File: config.mk
export PLATFORM = ihp-sg13g2
export DESIGN_NAME = tlul_host_port
export DESIGN_NICKNAME = d
export VERILOG_FILES = /design/src/rtl/tlul_host_port.sv
export SDC_FILE = /design/constraint.sdc
export NUM_CORES = 1
export LEC_CHECK = 0
export CORE_MARGIN = 25
export CORE_UTILIZATION = 55
export DETAILED_ROUTE_END_ITERATION = 12
export DONT_BUFFER_PORTS = 1
export PLACE_DENSITY = 0.83
export SYNTH_ARGS = -nofsm -noshare
export SYNTH_HDL_FRONTEND = slang
export SYNTH_SLANG_ARGS = --single-unit
File: constraint.sdc
create_clock -name host_clock_i -period 7.2 [get_ports host_clock_i]
set_input_delay 0.72 -clock host_clock_i [delete_from_list [all_inputs] [get_ports host_clock_i]]
set_output_delay 0.72 -clock host_clock_i [all_outputs]
set_load 0.01 [all_outputs]
File: src/rtl/tlul_host_port.sv
// Single-beat TileLink-UL initiator. It turns a command/response interface
// into A-channel Get/PutFullData/PutPartialData requests and collects the
// D-channel acknowledgements. Source IDs come from a free pool, so up to
// 2^TL_RS requests can be outstanding and they may complete out of order.
module tlul_host_port #(
  parameter int TL_RS = 4,
  parameter int AW    = 32
) (
  input  logic              host_clock_i,
  input  logic              host_reset_i,
  // command side
  input  logic              cmd_valid_i,
  output logic              cmd_ready_o,
  input  logic              cmd_write_i,
  input  logic [AW-1:0]     cmd_address_i,
  input  logic [3:0]        cmd_mask_i,
  input  logic [31:0]       cmd_data_i,
  output logic [TL_RS-1:0]  cmd_source_o,
  // A channel
  output logic [2:0]        host_a_opcode,
  output logic [2:0]        host_a_param,
  output logic [3:0]        host_a_size,
  output logic [TL_RS-1:0]  host_a_source,
  output logic [AW-1:0]     host_a_address,
  output logic [3:0]        host_a_mask,
  output logic [31:0]       host_a_data,
  output logic              host_a_corrupt,
  output logic              host_a_valid,
  input  logic              host_a_ready,
  // D channel
  input  logic [2:0]        host_d_opcode,
  input  logic [1:0]        host_d_param,
  input  logic [3:0]        host_d_size,
  input  logic [TL_RS-1:0]  host_d_source,
  input  logic              host_d_denied,
  input  logic [31:0]       host_d_data,
  input  logic              host_d_corrupt,
  input  logic              host_d_valid,
  output logic              host_d_ready,
  // response side
  output logic              rsp_valid_o,
  input  logic              rsp_ready_i,
  output logic [TL_RS-1:0]  rsp_source_o,
  output logic              rsp_write_o,
  output logic [31:0]       rsp_data_o,
  output logic              rsp_error_o,
  // status
  output logic              busy_o,
  output logic              unexpected_o
);

  localparam int NSRC = 1 << TL_RS;

  localparam logic [2:0] OP_PUT_FULL = 3'd0;
  localparam logic [2:0] OP_PUT_PART = 3'd1;
  localparam logic [2:0] OP_GET      = 3'd4;

  logic [NSRC-1:0]  busy_q, busy_d;
  logic [NSRC-1:0]  wr_q, wr_d;
  logic             a_valid_q, a_valid_d;
  logic [2:0]       a_opcode_q, a_opcode_d;
  logic [TL_RS-1:0] a_source_q, a_source_d;
  logic [AW-1:0]    a_address_q, a_address_d;
  logic [3:0]       a_mask_q, a_mask_d;
  logic [31:0]      a_data_q, a_data_d;
  logic             rsp_valid_q, rsp_valid_d;
  logic [TL_RS-1:0] rsp_source_q, rsp_source_d;
  logic             rsp_write_q, rsp_write_d;
  logic [31:0]      rsp_data_q, rsp_data_d;
  logic             rsp_error_q, rsp_error_d;
  logic             unexpected_q, unexpected_d;

  logic             free_found;
  logic [TL_RS-1:0] alloc_idx;
  logic             cmd_fire, a_fire, d_fire, d_hit;

  // D opcode/param/size and the low address bits are deliberately ignored.
  logic unused_inputs;
  assign unused_inputs = ^{host_d_opcode, host_d_param, host_d_size, cmd_address_i[1:0]};

  // Lowest-index free source: scan downward so the last hit is the lowest.
  always_comb begin
    free_found = 1'b0;
    alloc_idx  = '0;
    for (int i = NSRC - 1; i >= 0; i--) begin
      if (!busy_q[i]) begin
        free_found = 1'b1;
        alloc_idx  = TL_RS'(i);
      end
    end
  end

  assign cmd_ready_o  = free_found & (~a_valid_q | host_a_ready);
  assign cmd_source_o = alloc_idx;
  assign cmd_fire     = cmd_valid_i & cmd_ready_o;
  assign a_fire       = a_valid_q & host_a_ready;
  assign host_d_ready = ~rsp_valid_q | rsp_ready_i;
  assign d_fire       = host_d_valid & host_d_ready;
  assign d_hit        = busy_q[host_d_source];

  // Next-state for source pool, A request register and response register.
  always_comb begin
    busy_d       = busy_q;
    wr_d         = wr_q;
    a_valid_d    = a_valid_q;
    a_opcode_d   = a_opcode_q;
    a_source_d   = a_source_q;
    a_address_d  = a_address_q;
    a_mask_d     = a_mask_q;
    a_data_d     = a_data_q;
    rsp_valid_d  = rsp_valid_q;
    rsp_source_d = rsp_source_q;
    rsp_write_d  = rsp_write_q;
    rsp_data_d   = rsp_data_q;
    rsp_error_d  = rsp_error_q;
    unexpected_d = unexpected_q;

    // Free first: an allocated ID is never the one being freed this cycle.
    if (d_fire && d_hit) begin
      busy_d[host_d_source] = 1'b0;
    end
    if (cmd_fire) begin
      busy_d[alloc_idx] = 1'b1;
      wr_d[alloc_idx]   = cmd_write_i;
    end

    if (cmd_fire) begin
      a_valid_d   = 1'b1;
      a_source_d  = alloc_idx;
      a_address_d = {cmd_address_i[AW-1:2], 2'b00};
      a_data_d    = cmd_data_i;
      if (!cmd_write_i) begin
        a_opcode_d = OP_GET;
        a_mask_d   = 4'hF;
      end else begin
        a_opcode_d = (cmd_mask_i == 4'hF) ? OP_PUT_FULL : OP_PUT_PART;
        a_mask_d   = cmd_mask_i;
      end
    end else if (a_fire) begin
      a_valid_d = 1'b0;
    end

    if (d_fire && d_hit) begin
      rsp_valid_d  = 1'b1;
      rsp_source_d = host_d_source;
      rsp_write_d  = wr_q[host_d_source];
      rsp_data_d   = wr_q[host_d_source] ? 32'h0 : host_d_data;
      rsp_error_d  = host_d_denied | host_d_corrupt;
    end else if (rsp_valid_q && rsp_ready_i) begin
      rsp_valid_d = 1'b0;
    end

    if (d_fire && !d_hit) begin
      unexpected_d = 1'b1;
    end
  end

  // State registers; reset clears every outstanding request and payload.
  always_ff @(posedge host_clock_i or posedge host_reset_i) begin
    if (host_reset_i) begin
      busy_q       <= '0;
      wr_q         <= '0;
      a_valid_q    <= 1'b0;
      a_opcode_q   <= '0;
      a_source_q   <= '0;
      a_address_q  <= '0;
      a_mask_q     <= '0;
      a_data_q     <= '0;
      rsp_valid_q  <= 1'b0;
      rsp_source_q <= '0;
      rsp_write_q  <= 1'b0;
      rsp_data_q   <= '0;
      rsp_error_q  <= 1'b0;
      unexpected_q <= 1'b0;
    end else begin
      busy_q       <= busy_d;
      wr_q         <= wr_d;
      a_valid_q    <= a_valid_d;
      a_opcode_q   <= a_opcode_d;
      a_source_q   <= a_source_d;
      a_address_q  <= a_address_d;
      a_mask_q     <= a_mask_d;
      a_data_q     <= a_data_d;
      rsp_valid_q  <= rsp_valid_d;
      rsp_source_q <= rsp_source_d;
      rsp_write_q  <= rsp_write_d;
      rsp_data_q   <= rsp_data_d;
      rsp_error_q  <= rsp_error_d;
      unexpected_q <= unexpected_d;
    end
  end

  assign host_a_valid   = a_valid_q;
  assign host_a_opcode  = a_opcode_q;
  assign host_a_param   = 3'd0;
  assign host_a_size    = 4'd2;
  assign host_a_source  = a_source_q;
  assign host_a_address = a_address_q;
  assign host_a_mask    = a_mask_q;
  assign host_a_data    = a_data_q;
  assign host_a_corrupt = 1'b0;

  assign rsp_valid_o  = rsp_valid_q;
  assign rsp_source_o = rsp_source_q;
  assign rsp_write_o  = rsp_write_q;
  assign rsp_data_o   = rsp_data_q;
  assign rsp_error_o  = rsp_error_q;

  assign busy_o       = |busy_q;
  assign unexpected_o = unexpected_q;

endmodule

After elaboration in Yosys (flattened, before gate mapping)
Cells that the tools add are included.
W data, S select, Z words.

operators by class
  reduce and logical (&&, ||, !) cells = 9
  eq/ne operators = 1
  shift-type cells = 0
  div/mod/pow operators = 0
  bitwise logic cells = 12
  multiply operators = 0
  add/subtract/negate cells = 0
  muxes and demuxes = 51
  magnitude comparators = 4

operators with widths
  operator              number
  $mux W4               17
  $mux W16              2
  $mux W32              1
  $mux W1               25
  $and A16 B16 Y16      1
  $bwmux W16            1
  $not A16 Y16          1
  $or A16 B16 Y16       1
  $reduce_or A16 Y1     1
  $lt A4 B5 Y1 const B  2
  $bmux W1 S4           2
  $demux W1 S4          2
  $ge A4 B1 Y1 const B  2
  $logic_and A1 B1 Y1   5
  $and A1 B1 Y1         4
  $eq A4 B4 Y1 const B  1
  $reduce_bool A2 Y1    2
  $mux W3               1
  $or A1 B1 Y1          3
  $not A1 Y1            2
  $logic_not A1 Y1      1

word-level totals
  bits in latches = 0
  memories kept = 0
  input bits = 122
  bits in read-only memories = 0
  RAM bits = 0
  register bits = 146
  output and inout port bits = 131

Depth between registers and ports, before layout
Gate-level depths: netlist (run 1).

  depth after elaboration = 22
  gate-level depth with buffers = 10
  mapped depth without buffers = 6

Worst setup path after synthesis (run 1)
Ideal clock, no wire load.

  kind = input port to flip-flop
  start = input port host_d_source[2]
  end = register rsp_source_q[0], in the netlist rsp_source_o[0]
  setup time = 0.122 ns
  required time = 7.078 ns
  slack = 5.418 ns
  arrival = 1.660 ns
  cell stages on the path = 8
  cell sequence = buf_8 -> mux2_1 -> mux4_1 -> nor2b_1 -> a21oi_1 -> buf_4 -> buf_4 -> mux2_1

on the way
  longest elaborated chain between the ends = 3

RTL lines
  element                        RTL line  source
  start, declared                34        input logic [TL_RS-1:0] host_d_source,
  $bmux W1 S4                    99        assign d_hit = busy_q[host_d_source];
  $mux W1 (not written as such)  99
  $logic_and A1 B1 Y1            143       if (d_fire && d_hit) begin
  end signal, assigned           185       rsp_source_q <= rsp_source_d;
  end, declared                  67        logic [TL_RS-1:0] rsp_source_q, rsp_source_d;

No other way between the ends. The select of a mux whose other input is x is not followed.
A chain may end at the register's enable or synchronous reset.

Final worst setup path (run 1)
  start = input port host_d_source[2]
  end = register rsp_data_q[7], in the netlist rsp_data_o[7]

on the way
  longest elaborated chain between the ends = 3
  elaborated cells between the ends (all ways) = 6

RTL lines
  element                                                 RTL line  source
  $bmux W1 S4, on equally long branches                   147, 99
  $mux W1, on equally long branches                       147, 99
  $mux W32 / $logic_and A1 B1 Y1 (equally long branches)  147, 143
  end signal, assigned                                    187       rsp_data_q <= rsp_data_d;
  end, declared                                           69        logic [31:0] rsp_data_q, rsp_data_d;

Parallel ways exist; a longest one is shown, timed or not. The select of a mux whose other input is x is not followed.

==> results of run 1 <==
[state kept, by name (all words and copies together) (netlist names)]
register,flops
busy_q,16
host_a_address,30
host_a_data,32
host_a_mask,4
host_a_opcode,2
host_a_source,4
host_a_valid,1
rsp_data_o,32
rsp_error_o,1
rsp_source_o,4
rsp_valid_o,1
rsp_write_o,1
unexpected_o,1
wr_q,16
[layer usage]
metal   track usage  wire length, microns  up-vias
Metal1            -                     -     2172
Metal2        0.203                 12800     2076
Metal3        0.146                 12300      134
Metal4            0                   544        0
Metal5            0                     0        -
[worst paths after layout]
kind                             startpoint        endpoint  slack [ns]  cells past startpoint
max                        host_d_source[2]   rsp_data_o[7]        4.76                     12
min                                 wr_q[0]         wr_q[0]        0.32                      1
max reg2reg                       busy_q[8]   rsp_data_o[7]        4.88                     12
min reg2reg                         wr_q[0]         wr_q[0]        0.32                      1
max in group asynchronous      host_reset_i       busy_q[9]        5.73                      4
min in group asynchronous      host_reset_i  host_a_mask[3]        0.67                      1
[layout make-up]
class / count / share of cell area
Clock buffer: 49 / 0.113
Clock inverter: 15 / 0.00611
Inverter: 48 / 0.0196
Multi-Input combinational cell: 317 / 0.295
Sequential cell: 145 / 0.532
Tie cell: 11 / 0.00598
Timing Repair Buffer: 54 / 0.0293
[Yosys cell counts]
| library cell | number |
|---|---|
| nand2_1 | 22 |
| or4_1 | 1 |
| nor3_2 | 1 |
| and3_1 | 4 |
| a21oi_1 | 78 |
| buf_4 | 6 |
| o21ai_1 | 25 |
| a21oi_2 | 1 |
| nor2b_1 | 8 |
| nand3_1 | 10 |
| buf_2 | 15 |
| nand2_2 | 1 |
| nand3b_1 | 3 |
| tiehi | 1 |
| dfrbpq_1 | 145 |
| a21o_1 | 4 |
| mux4_1 | 5 |
| a22oi_1 | 4 |
| buf_16 | 9 |
| nor2_2 | 5 |
| and4_1 | 4 |
| or2_1 | 3 |
| and2_2 | 1 |
| nand2b_1 | 10 |
| nor2_1 | 12 |
| nor3_1 | 3 |
| buf_8 | 7 |
| a221oi_1 | 3 |
| tielo | 1 |
| and2_1 | 6 |
| nor4_2 | 1 |
| inv_1 | 48 |
| nor4_1 | 5 |
| nand4_1 | 6 |
| mux2_1 | 91 |
| buf_1 | 17 |
[cell usage in the layout (no fill, tap or decap), drive strengths merged, types with 4 or more instances in the layout]
| master | synthesis | final |
|---|---|---|
| a21oi | 79 | 79 |
| nor2b | 8 | 8 |
| inv | 48 | 63 |
| and4 | 4 | 4 |
| tielo | 1 | 10 |
| o21ai | 25 | 25 |
| nor3 | 4 | 4 |
| nand2 | 23 | 23 |
| nand2b | 10 | 10 |
| dfrbpq | 145 | 145 |
| a22oi | 4 | 4 |
| nand4 | 6 | 6 |
| buf | 54 | 103 |
| nor2 | 17 | 17 |
| mux2 | 91 | 91 |
| mux4 | 5 | 5 |
| and3 | 4 | 4 |
| nor4 | 6 | 6 |
| nand3 | 10 | 10 |
| a21o | 4 | 4 |
| and2 | 7 | 7 |
[power breakdown]
| part | internal, W | switching (W) |
|---|---|---|
| Combinational | 0.000157 | 0.000190 |
| Sequential | 0.00138 | 0.000164 |
| Clock | 0.000664 | 0.000281 |
| Total | 0.00220 | 0.000635 |
[logic make-up after synthesis]
group                  count (synthesis)  share of synthesized area
AOI/OAI and AO/OA                    115                     0.0888
buffers and inverters                102                     0.0966
muxes                                 96                      0.151
other                                  2                    0.00119
and+or+nand+nor                      106                     0.0822
DFF                                  145                      0.581
[per-stage QoR]
step	std cells	cell area, sq um	worst slack, ns	utilization	hold WS [ns]
floorplan	575	12300	3.80	-	0.288
finish	639	13400	4.76	0.611	0.317
global route	639	13400	4.63	0.611	0.329
global placement	575	11800	4.50	0.538	0.310
detailed placement	575	11800	4.41	0.538	0.311
CTS	639	13400	4.79	0.611	0.319
==> key figures, run 1 <==
Logic synthesis
  • Synth area leaders: dfrbpq_1 58%, mux2_1 13%, a21oi_1 5.8%
  • Post-synthesis sequential element count: 145
  • Avg Inst Size Synth: 21.6 sq um
  • Top-area cell type share of the netlist area: 0.581
  • Synth warnings: 1
  • Sequential fraction of the synthesis area: 0.581
  • Syn Inst Count: 566
  • Leading area contributor after synthesis: dfrbpq_1
  • Library cells used by synthesis: 36
  • Post-Syn Area: 12200 sq um

Clock network
  • Clk slew on worst S/H paths: 0.03 ns
  • Clk root buf: buf_8
  • CTS sink cnt: 145
  • Clock buffer count from CTS: 49
  • Skew-Pair Late Insertion Delay: 0.37 ns
  • H-tree depth: 5
  • Post-cts resize count: 0
  • Clk buf depth: 3
  • CTS tree: done
  • CTS Hold Bufs: 0
  • Post-CTS Setup Repair Bufs: 0

Cells and area
  • Fillers: 1006
  • Layout cell share with drive strength beyond 1: 0.0923
  • Storage element area: 7100 sq um
  • Diode count: 0
  • Nets@finish: 748
  • Area of the multi-input gates: 3930 sq um
  • P&R area growth vs syn: 9.18%

Global routing
  • All-layer global routing usage: 0.0858
  • GRT overflow: 0
  • First-pass GRT wire length: 37200 microns
  • Largest net degree at the start of global routing: 23
  • Vias in the first global route: 4499
  • Initial antenna violation count: 0

Timing
  • Worst Max-Slew Pin Slew: 0.471 ns
  • Pins Over Slew Limit: 0
  • Final TNS setup: 0 ns
  • RSZ-0062 raised after global routing: no
  • Minimum clock period after layout: 2.44 ns
  • Final Skew: 0.00725 ns
  • Endpoints failing hold: 0
  • Slew HR: 0.812
  • Setup-failing EPs final: 0
  • Max Clock Freq: 411 MHz
  • Pins over their fanout limit: 1
  • Final Cycle Share: 0.338

Setup path
  • Worst path bufs/invs: 6
  • Crit Path Class: in -> reg
  • Most frequent CP cell: buf_1
  • Crit path capture type: flop
  • Worst EP required: 7.43 ns
  • Crit path DAT: 2.67 ns
  • Crit-path max FO: 20
  • CP Launch Type: input port
  • Largest delay contributor family on the critical path: buffers and inverters
  • Slowest stage delay, CP: 0.23 ns
  • Worst-path cell chain: mux2_1 -> mux4_1 -> nor2b_1 -> a21oi_1 -> buf_1 -> buf_1 -> buf_1 -> buf_1 -> buf_1 -> buf_1 -> a21oi_1 -> a21oi_1
  • Worst path slowest cell: a21oi_1

Pwr
  • Cell Pwr Density: 212 nW/um^2
  • Final Total Pwr: 0.00284 W
  • VDD IR max: 2970 uV
  • Lkg Pwr: 646 nW

Routing
  • Vias: 4382
  • Average vias per placed instance: 6.86
  • WL/cell: 40.1 microns
  • Drt first pass iters: 4
  • Number of remaining DRC errors: 0
  • Drt total wl: 25600 microns
  • Initial DRC count: 318
  • Final ANT Viol Nets: 0

Die
  • CORE AREA: 21900 sq um
  • Die Wd: 199 microns
  • Die H: 199 microns
  • Tap cells: 0
  • Die area: 39700 sq um
  • Site Rows: 39
  • Top Ports: 253
  • Initial core utilization: 0.559

Place
  • Hpwl dp: 20400 microns
  • IO buf count: 0
  • Placer Congestion: 0.624

Hold path
  • Hold Crit Class: reg -> reg

Run status
  • Failing checks: fanout limit
  • Status: finished, violations left

Job
  • Max-Cap Viols: 0
Note: power is estimated with default switching activity, not from simulation.
==> run 2: changes to the inputs <==
--- a/config.mk
+++ b/config.mk
@@ -9,7 +9,7 @@
 export CORE_UTILIZATION = 55
 export DETAILED_ROUTE_END_ITERATION = 12
 export DONT_BUFFER_PORTS = 1
-export PLACE_DENSITY = 0.83
+export PLACE_DENSITY = 0.86
 export SYNTH_ARGS = -nofsm -noshare
 export SYNTH_HDL_FRONTEND = slang
 export SYNTH_SLANG_ARGS = --single-unit
==> constraint.sdc (replaced) <==
create_clock -name host_clock_i -period 2.2 [get_ports host_clock_i]
set_input_delay 0.22 -clock host_clock_i [delete_from_list [all_inputs] [get_ports host_clock_i]]
set_output_delay 0.22 -clock host_clock_i [all_outputs]
set_load 0.01 [all_outputs]
==> run 2 against run 1 <==
  * The run still ends with fanout limit unresolved
  * Critical path depth is 3 lower
  * Die area stayed put
  * Register-to-register slack worse by 4.6 ns
  * Non-clock buffer count is 114 higher
  * Clock power grew to 3.3 times the previous value
  * Largest power group unchanged
  * Final area is 13% higher
  * Sequential cell count stayed put
  * Utilization is 8.2 points higher
  * Wire length is 24% higher
  * Clock skew is 0.0042 ns higher
  * Via count is 19% higher
  * Cell count is 18% higher
==> key figures, run 2 (synthesis gave the netlist of run 1 again) <==
Run status
  • Status: finished, violations left
  • Failing checks: fanout limit

Place
  • Placer Congestion: 0.640 (+2.6%)
  • Pre-CTS WS: 0.473 ns (-3.93 ns)
  • Hpwl dp: 20700 microns (+1.2%)
  • IO buf count: 0 (unchanged)

Global routing
  • Vias in the first global route: 5178 (+15%)
  • Initial antenna violation count: 0 (unchanged)
  • Metal3 Usage GRT: 0.167 (+0.0210)
  • GRT overflow: 0 (unchanged)
  • Largest net degree at the start of global routing: 21 (-8.7%)
  • Metal2 Use GR: 0.258 (+0.0549)
  • Metal4 global-route usage: 0.000225 (+0.000225)
  • First-pass GRT wire length: 44800 microns (+21%)
  • Most Crowded Layer GR: Metal2
  • All-layer global routing usage: 0.104 (+0.0180)

Setup path
  • Crit path DAT: 2.16 ns (-0.51 ns)
  • Crit. Startpoint: busy_q[0]
  • Worst Reg-to-Reg Cells: 9 (-3)
  • Largest delay contributor family on the critical path: buffers and inverters
  • Reg2Reg Launch Point: busy_q[0]
  • Worst EP required: 2.44 ns (-4.99 ns)
  • CP Launch Type: flop
  • Worst r2r dst: rsp_error_o
  • Worst-path cell chain: buf_1 -> mux2_1 -> nor2_1 -> nor3_1 -> a21oi_1 -> buf_1 -> nor3_1 -> dlygate4sd3_1 -> a21oi_1
  • Crit-path max FO: 8 (-60%)
  • Worst path bufs/invs: 3 (-3)
  • Slowest stage delay, CP: 0.40 ns (+0.17 ns)
  • Crit Path Class: reg -> reg
  • Number of cells on the critical path: 9 (-3)
  • R2R setup slack: 0.28 ns (-4.60 ns)
  • Crit path capture type: flop
  • Worst path slowest cell: dlygate4sd3_1

Cells and area
  • Fillers: 847 (-16%)
  • Layout cell share with drive strength beyond 1: 0.0810 (-0.0113)
  • Most frequent cells in the layout: 145 x dfrbpq_1, 106 x dlygate4sd3_1, 91 x mux2_1, 78 x a21oi_1, 62 x inv_1
  • P&R area growth vs syn: 23.8%
  • Commonest non-fill, non-tap cell in the layout: dfrbpq_1
  • Diode count: 0 (unchanged)
  • Nets@finish: 862 (+15%)

Routing
  • Drt total wl: 31800 microns (+24%)
  • Average vias per placed instance: 6.95 (+1.3%)
  • Drt first pass iters: 4 (unchanged)
  • Vias: 5230 (+19%)
  • Initial DRC count: 422 (+33%)
  • WL/cell: 42.2 microns (+5.1%)
  • Final ANT Viol Nets: 0 (unchanged)
  • Number of remaining DRC errors: 0 (unchanged)

Timing
  • Final TNS setup: 0 ns (unchanged)
  • Slew HR: 0.835 (+0.0230)
  • Final Skew: 0.0114 ns (+0.00416 ns)
  • Final WS setup: 0.285 ns (-4.48 ns)
  • Minimum clock period after layout: 1.92 ns
  • Endpoints failing hold: 0 (unchanged)
  • Setup-failing EPs final: 0 (unchanged)
  • Max Clock Freq: 522 MHz
  • RSZ-0062 raised after global routing: no
  • Pins Over Slew Limit: 0 (unchanged)
  • Worst Max-Slew Pin Slew: 0.414 ns (-0.0577 ns)
  • Final Cycle Share: 0.871
  • Pins over their fanout limit: 1 (unchanged)

Die
  • Initial core utilization: 0.559 (unchanged)
  • Die Wd: 199 microns (unchanged)
  • Tap cells: 0 (unchanged)
  • Top Ports: 253 (unchanged)
  • Die area: 39700 sq um (unchanged)
  • Die H: 199 microns (unchanged)
  • Site Rows: 39 (unchanged)
  • CORE AREA: 21900 sq um (unchanged)

Pwr
  • Final Total Pwr: 0.00954 W (+240%)
  • Cell Pwr Density: 630 nW/um^2 (+200%)
  • Part of the power in combinational logic: 0.139 (+0.017)
  • Clock network power share: 0.327 (-0.006)
  • Lkg Pwr: 581 nW (-10%)
  • Net Sw Frac: 0.234 (+0.00995)
  • Seq pwr share: 0.534 (-0.010)
  • Switching pwr: 0.00223 W (+250%)
  • VDD IR max: 8430 uV (+180%)
  • Int Pwr: 0.00731 W (+230%)

Clock network
  • H-tree depth: 5 (unchanged)
  • Clock buffer count from CTS: 49 (unchanged)
  • CTS sink cnt: 145 (unchanged)
  • Clk root buf: buf_8
  • Skew-Pair Late Insertion Delay: 0.37 ns (about the same)
  • Clk slew on worst S/H paths: 0.03 ns (about the same)
  • CTS tree: done
  • Clk buf depth: 3 (unchanged)
  • Post-CTS Setup Repair Bufs: 0 (unchanged)

Hold path
  • Hold worst-path end: busy_q[0]
  • Hold depth: 2 (+1)
  • Hold Crit Class: in -> reg
  • Hold Crit Start: host_d_source[2]

Job
  • Max-Cap Viols: 0 (unchanged)
## run 2: changes by cell type in the layout (fill, tap and decap cells not counted), sizes merged
cell	delta
dlygate4sd3	+106
buf	+8
## run 2: how the worst max path moves through the flow
stage                               to  slack (ns)
floorplan                    busy_q[0]        0.51
global placement    host_a_address[19]        0.53
detailed placement      rsp_data_o[29]        0.47
CTS                        rsp_error_o        0.30
global route               rsp_error_o        0.09
finish                     rsp_error_o        0.28
## run 2: cell type report
cell class              count  area (sq um)  area share
clock inverters            15          81.6     0.00539
clock buffers              49          1500      0.0993
multi-input cells         317          3930       0.260
inverters                  48           263      0.0174
flip-flops and latches    145          7100       0.469
tie cells                  11          79.8     0.00527
repair buffers            168          2180       0.144
## run 2: per-stage QoR
step / std cells / hold WS [ns] / utilization / instance area [sq um]
5_1_grt: 753 / -0.00317 / 0.693 / 15100
2_1_floorplan: 575 / 0.288 / - / 12300
6_report: 753 / 0.00564 / 0.693 / 15100
3_5_place_dp: 582 / 0.297 / 0.541 / 11800
4_1_cts: 749 / 0.000153 / 0.690 / 15100
3_3_place_gp: 582 / 0.293 / 0.541 / 11800
## run 2: routing by layer
| metal | vias up | wire [microns] |
|---|---|---|
| Metal1 | 2402 | - |
| Metal2 | 2557 | 16100 |
| Metal3 | 254 | 14400 |
| Metal4 | 17 | 1190 |
| Metal5 | - | 75 |
## run 2: power by group through the flow
stage | clock network, W | registers (W) | logic, W
after floorplan | 0 | 0.00485 | 0.00112
after global placement | 0 | 0.00508 | 0.00107
after detailed placement | 0 | 0.00510 | 0.00114
after CTS | 0.00312 | 0.00508 | 0.00126
after global routing | 0.00327 | 0.00516 | 0.00146
final | 0.00312 | 0.00509 | 0.00133
## run 2: repair_timing
action	CTS	global route
hold buffers	103	3
setup endpoints to repair	0	0
resized for setup	0	0
hold endpoints to repair	108	3
## run 2: worst register-to-register path: cells and delay by family, from the launching register on
family	cells	stage delay, ns
AOI/OAI and AO/OA	2	0.36
buffers and inverters	3	0.75
DFF	1	0.19
muxes	1	0.14
and+or+nand+nor	3	0.36
==> run 3: changes to the inputs <==
--- a/config.mk
+++ b/config.mk
@@ -5,6 +5,7 @@
 export SDC_FILE = /design/constraint.sdc
 export NUM_CORES = 1
 export LEC_CHECK = 0
+export ABC_AREA = 1
 export CORE_MARGIN = 25
 export CORE_UTILIZATION = 55
 export DETAILED_ROUTE_END_ITERATION = 12
==> run 3 against run 2 <==
  * The flow still finishes with violations (fanout limit)
  * Synthesized cell count grew 4.8%
  * Sequential power grew 5.1%
  * Critical path depth grew 6
  * Global-route usage grew 0.42 points
  * Utilization grew 2.5 points
  * Clock power is essentially flat
  * Clock skew grew 0.00077 ns
  * Register-to-register slack lost 0.09 ns
  * Die area shrank 3.5%
  * Worst setup slack lost 0.16 ns
  * Wire length shrank 0.31%
  * Sequential share of layout area grew 0.65 points
==> key figures, run 3 <==
Die
  • Die area: 38300 sq um (-3.5%)
  • Die Wd: 196 microns (-1.7%)
  • Die H: 196 microns (-1.7%)
  • Top Ports: 253 (unchanged)
  • Site Rows: 38 (-2.6%)
  • CORE AREA: 20800 sq um (-4.8%)
  • Initial core utilization: 0.560 (+0.00102)
  • Tap cells: 0 (unchanged)

Hold path
  • Hold Crit Class: in -> reg

Logic synthesis
  • Sequential fraction of the synthesis area: 0.609 (+0.0280)
  • Most frequent cell after synthesis: dfrbpq_1
  • Leading area contributor after synthesis: dfrbpq_1
  • Post-synthesis simple-gate area fraction: 0.131 (+0.0486)
  • Top-area cell type share of the netlist area: 0.609 (+0.0280)
  • Syn Inst Count: 593 (+4.8%)
  • Synth warnings: 1 (unchanged)
  • Post-Syn Area: 11700 sq um (-4.6%)
  • Mux cell area share after synthesis: 0.0964 (-0.0542)
  • Primary FF master, synth: dfrbpq_1
  • Largest family of logic cells by synthesized area: simple AND/OR/NAND/NOR gates
  • Top post-synthesis cells by count: 145 x dfrbpq_1, 82 x nand2_1, 71 x inv_1, 66 x o21ai_1, 62 x mux2_1
  • Synth area leaders: dfrbpq_1 61%, mux2_1 9.6%, o21ai_1 5.1%
  • Area fraction in compound gates after synthesis: 0.0830 (-0.00587)
  • Post-synthesis sequential element count: 145 (unchanged)
  • Avg Inst Size Synth: 19.7 sq um (-8.9%)
  • Library cells used by synthesis: 29 (-19%)
  • XOR/XNOR Fraction of Synth Area: 0 (unchanged)

Timing
  • Final TNS setup: 0 ns (unchanged)
  • Slew HR: 0.891 (+0.0560)
  • WHS: 0.0114 ns (+0.00578 ns)
  • Minimum clock period after layout: 2.08 ns (+0.163 ns)
  • Max Clock Freq: 481 MHz (-7.9%)
  • Endpoints failing hold: 0 (unchanged)
  • Setup-failing EPs final: 0 (unchanged)
  • Final Skew: 0.0122 ns (+0.000774 ns)
  • RSZ-0062 raised after global routing: no
  • Pins Over Slew Limit: 0 (unchanged)
  • Worst Max-Slew Pin Slew: 0.273 ns (-0.141 ns)
  • Pins over their fanout limit: 1 (unchanged)
  • Final Cycle Share: 0.945 (+0.0742)

Clock network
  • H-tree depth: 5 (unchanged)
  • CTS sink cnt: 145 (unchanged)
  • CTS tree: done
  • Clk slew on worst S/H paths: 0.03 ns (about the same)
  • Post-CTS Setup Repair Bufs: 0 (unchanged)
  • Clk root buf: buf_8
  • Skew-Pair Late Insertion Delay: 0.37 ns (about the same)
  • Clk buf depth: 3 (unchanged)
  • Clock buffer count from CTS: 49 (unchanged)

Pwr
  • VDD IR max: 5330 uV (-37%)
  • Final Total Pwr: 0.0100 W (+5.2%)
  • Lkg Pwr: 519 nW (-11%)
  • Cell Pwr Density: 672 nW/um^2 (+6.7%)

Routing
  • Initial DRC count: 424 (+0.47%)
  • Final ANT Viol Nets: 0 (unchanged)
  • DRT Metal2 WL: 16600 microns (+3.2%)
  • WL/cell: 40.1 microns (-5.0%)
  • Number of remaining DRC errors: 0 (unchanged)
  • Vias: 5337 (+2.0%)
  • DR WL Metal3: 13900 microns (-3.6%)
  • Drt first pass iters: 5 (+1)
  • Average vias per placed instance: 6.76 (-2.7%)
  • Metal4 WL: 1140 microns (-4.6%)
  • Drt total wl: 31700 microns (-0.31%)

Place
  • IO buf count: 0 (unchanged)
  • Hpwl dp: 21000 microns (+1.2%)
  • Placer Congestion: 0.597 (-6.7%)
  • Placed Instance Area: 11700 sq um (-1.5%)

Job
  • Max-Cap Viols: 0 (unchanged)

Run status
  • Failing checks: fanout limit
  • Status: finished, violations left

Global routing
  • Vias in the first global route: 5300 (+2.4%)
  • First-pass GRT wire length: 45800 microns (+2.1%)
  • Initial antenna violation count: 0 (unchanged)
  • Largest net degree at the start of global routing: 17 (-19%)
  • GRT overflow: 0 (unchanged)
  • All-layer global routing usage: 0.108 (+0.00422)

Cells and area
  • Area of the multi-input gates: 3620 sq um (-8.0%)
  • Commonest non-fill, non-tap cell in the layout: dfrbpq_1
  • Nets@finish: 899 (+4.3%)
  • Final instance area: 14900 sq um (-1.4%)
  • Diode count: 0 (unchanged)
  • P&R area growth vs syn: 28.0%
  • Post-layout util: 0.717 (+0.0247)
  • Most frequent cells in the layout: 145 x dfrbpq_1, 104 x dlygate4sd3_1, 85 x inv_1, 82 x nand2_1, 66 x o21ai_1
  • Storage element area: 7100 sq um (unchanged)
  • Layout cell share with drive strength beyond 1: 0.125 (+0.0443)
  • Fillers: 804 (-5.1%)

Setup path
  • Crit path capture type: flop
  • Crit path DAT: 2.32 ns (+0.16 ns)
  • Crit-path max FO: 8 (unchanged)
  • CP Launch Type: input port
  • Crit Path Class: in -> reg
  • Worst EP required: 2.44 ns (about the same)
[run 3: timing repair]
action | 4_1_cts | 5_1_grt
endpoints found under the hold margin | 108 | 1
resized for setup | 0 | 2
setup endpoints to repair | 0 | 1
hold buffers | 103 | 1
[run 3: cells by family (layout without fill, tap and decap cells)]
group	count (synthesis)	in the layout
AND/OR/NAND/NOR	171	171
AO/OA/AOI/OAI	101	101
other	2	11
multiplexers	62	62
flip-flops	145	145
buffers and inverters	112	300
[run 3: worst paths after layout]
kind	start	end	slack [ns]	cells past startpoint
worst max-delay path	host_d_source[0]	rsp_error_o	0.12	15
worst min-delay path	cmd_valid_i	busy_q[0]	0.01	2
worst max register to register	busy_q[0]	rsp_error_o	0.19	12
worst min register to register	wr_q[15]	wr_q[15]	0.29	2
max in group asynchronous	host_reset_i	wr_q[7]	1.42	4
min in group asynchronous	host_reset_i	rsp_write_o	0.02	1
[run 3: power by group]
group | switching, W | internal [W] | total (W)
clock | 0.000970 | 0.00217 | 0.00314
sequential | 0.000673 | 0.00468 | 0.00535
combinational | 0.000910 | 0.000629 | 0.00154
[run 3: final cells by class]
class | instances | share of cell area
flip-flops and latches | 145 | 0.475
clock buffers | 49 | 0.101
repair buffers | 158 | 0.141
multi-input cells | 334 | 0.242
inverters | 78 | 0.0301
tie cells | 11 | 0.00534
clock inverters | 15 | 0.00547
[run 3: stage by stage]
stage | cells | setup WS [ns]
final | 790 | 0.121
after global routing | 790 | 0.0161
after CTS | 789 | 0.115
after detailed placement | 622 | 0.413
after global placement | 622 | 0.516
after floorplan | 602 | 0.510
[run 3: worst max-delay path, cell delays in order]
cell,delay (ns)
dlygate4sd3_1,0.39
inv_2,0.05
nor2_2,0.04
buf_2,0.12
a22oi_1,0.10
a21oi_1,0.08
or4_1,0.23
nand2_2,0.07
buf_1,0.14
inv_2,0.08
buf_2,0.13
buf_1,0.13
o21ai_1,0.07
dlygate4sd3_1,0.41
o21ai_1,0.07
[run 3: metal layers]
| metal | global-route usage | vias up | part of all wire |
|---|---|---|---|
| Metal4 | 0.00285 | 8 | 0.036 |
| Metal1 | - | 2458 | - |
| Metal3 | 0.163 | 214 | 0.44 |
| Metal2 | 0.279 | 2657 | 0.53 |
| Metal5 | 0 | - | 0.00085 |
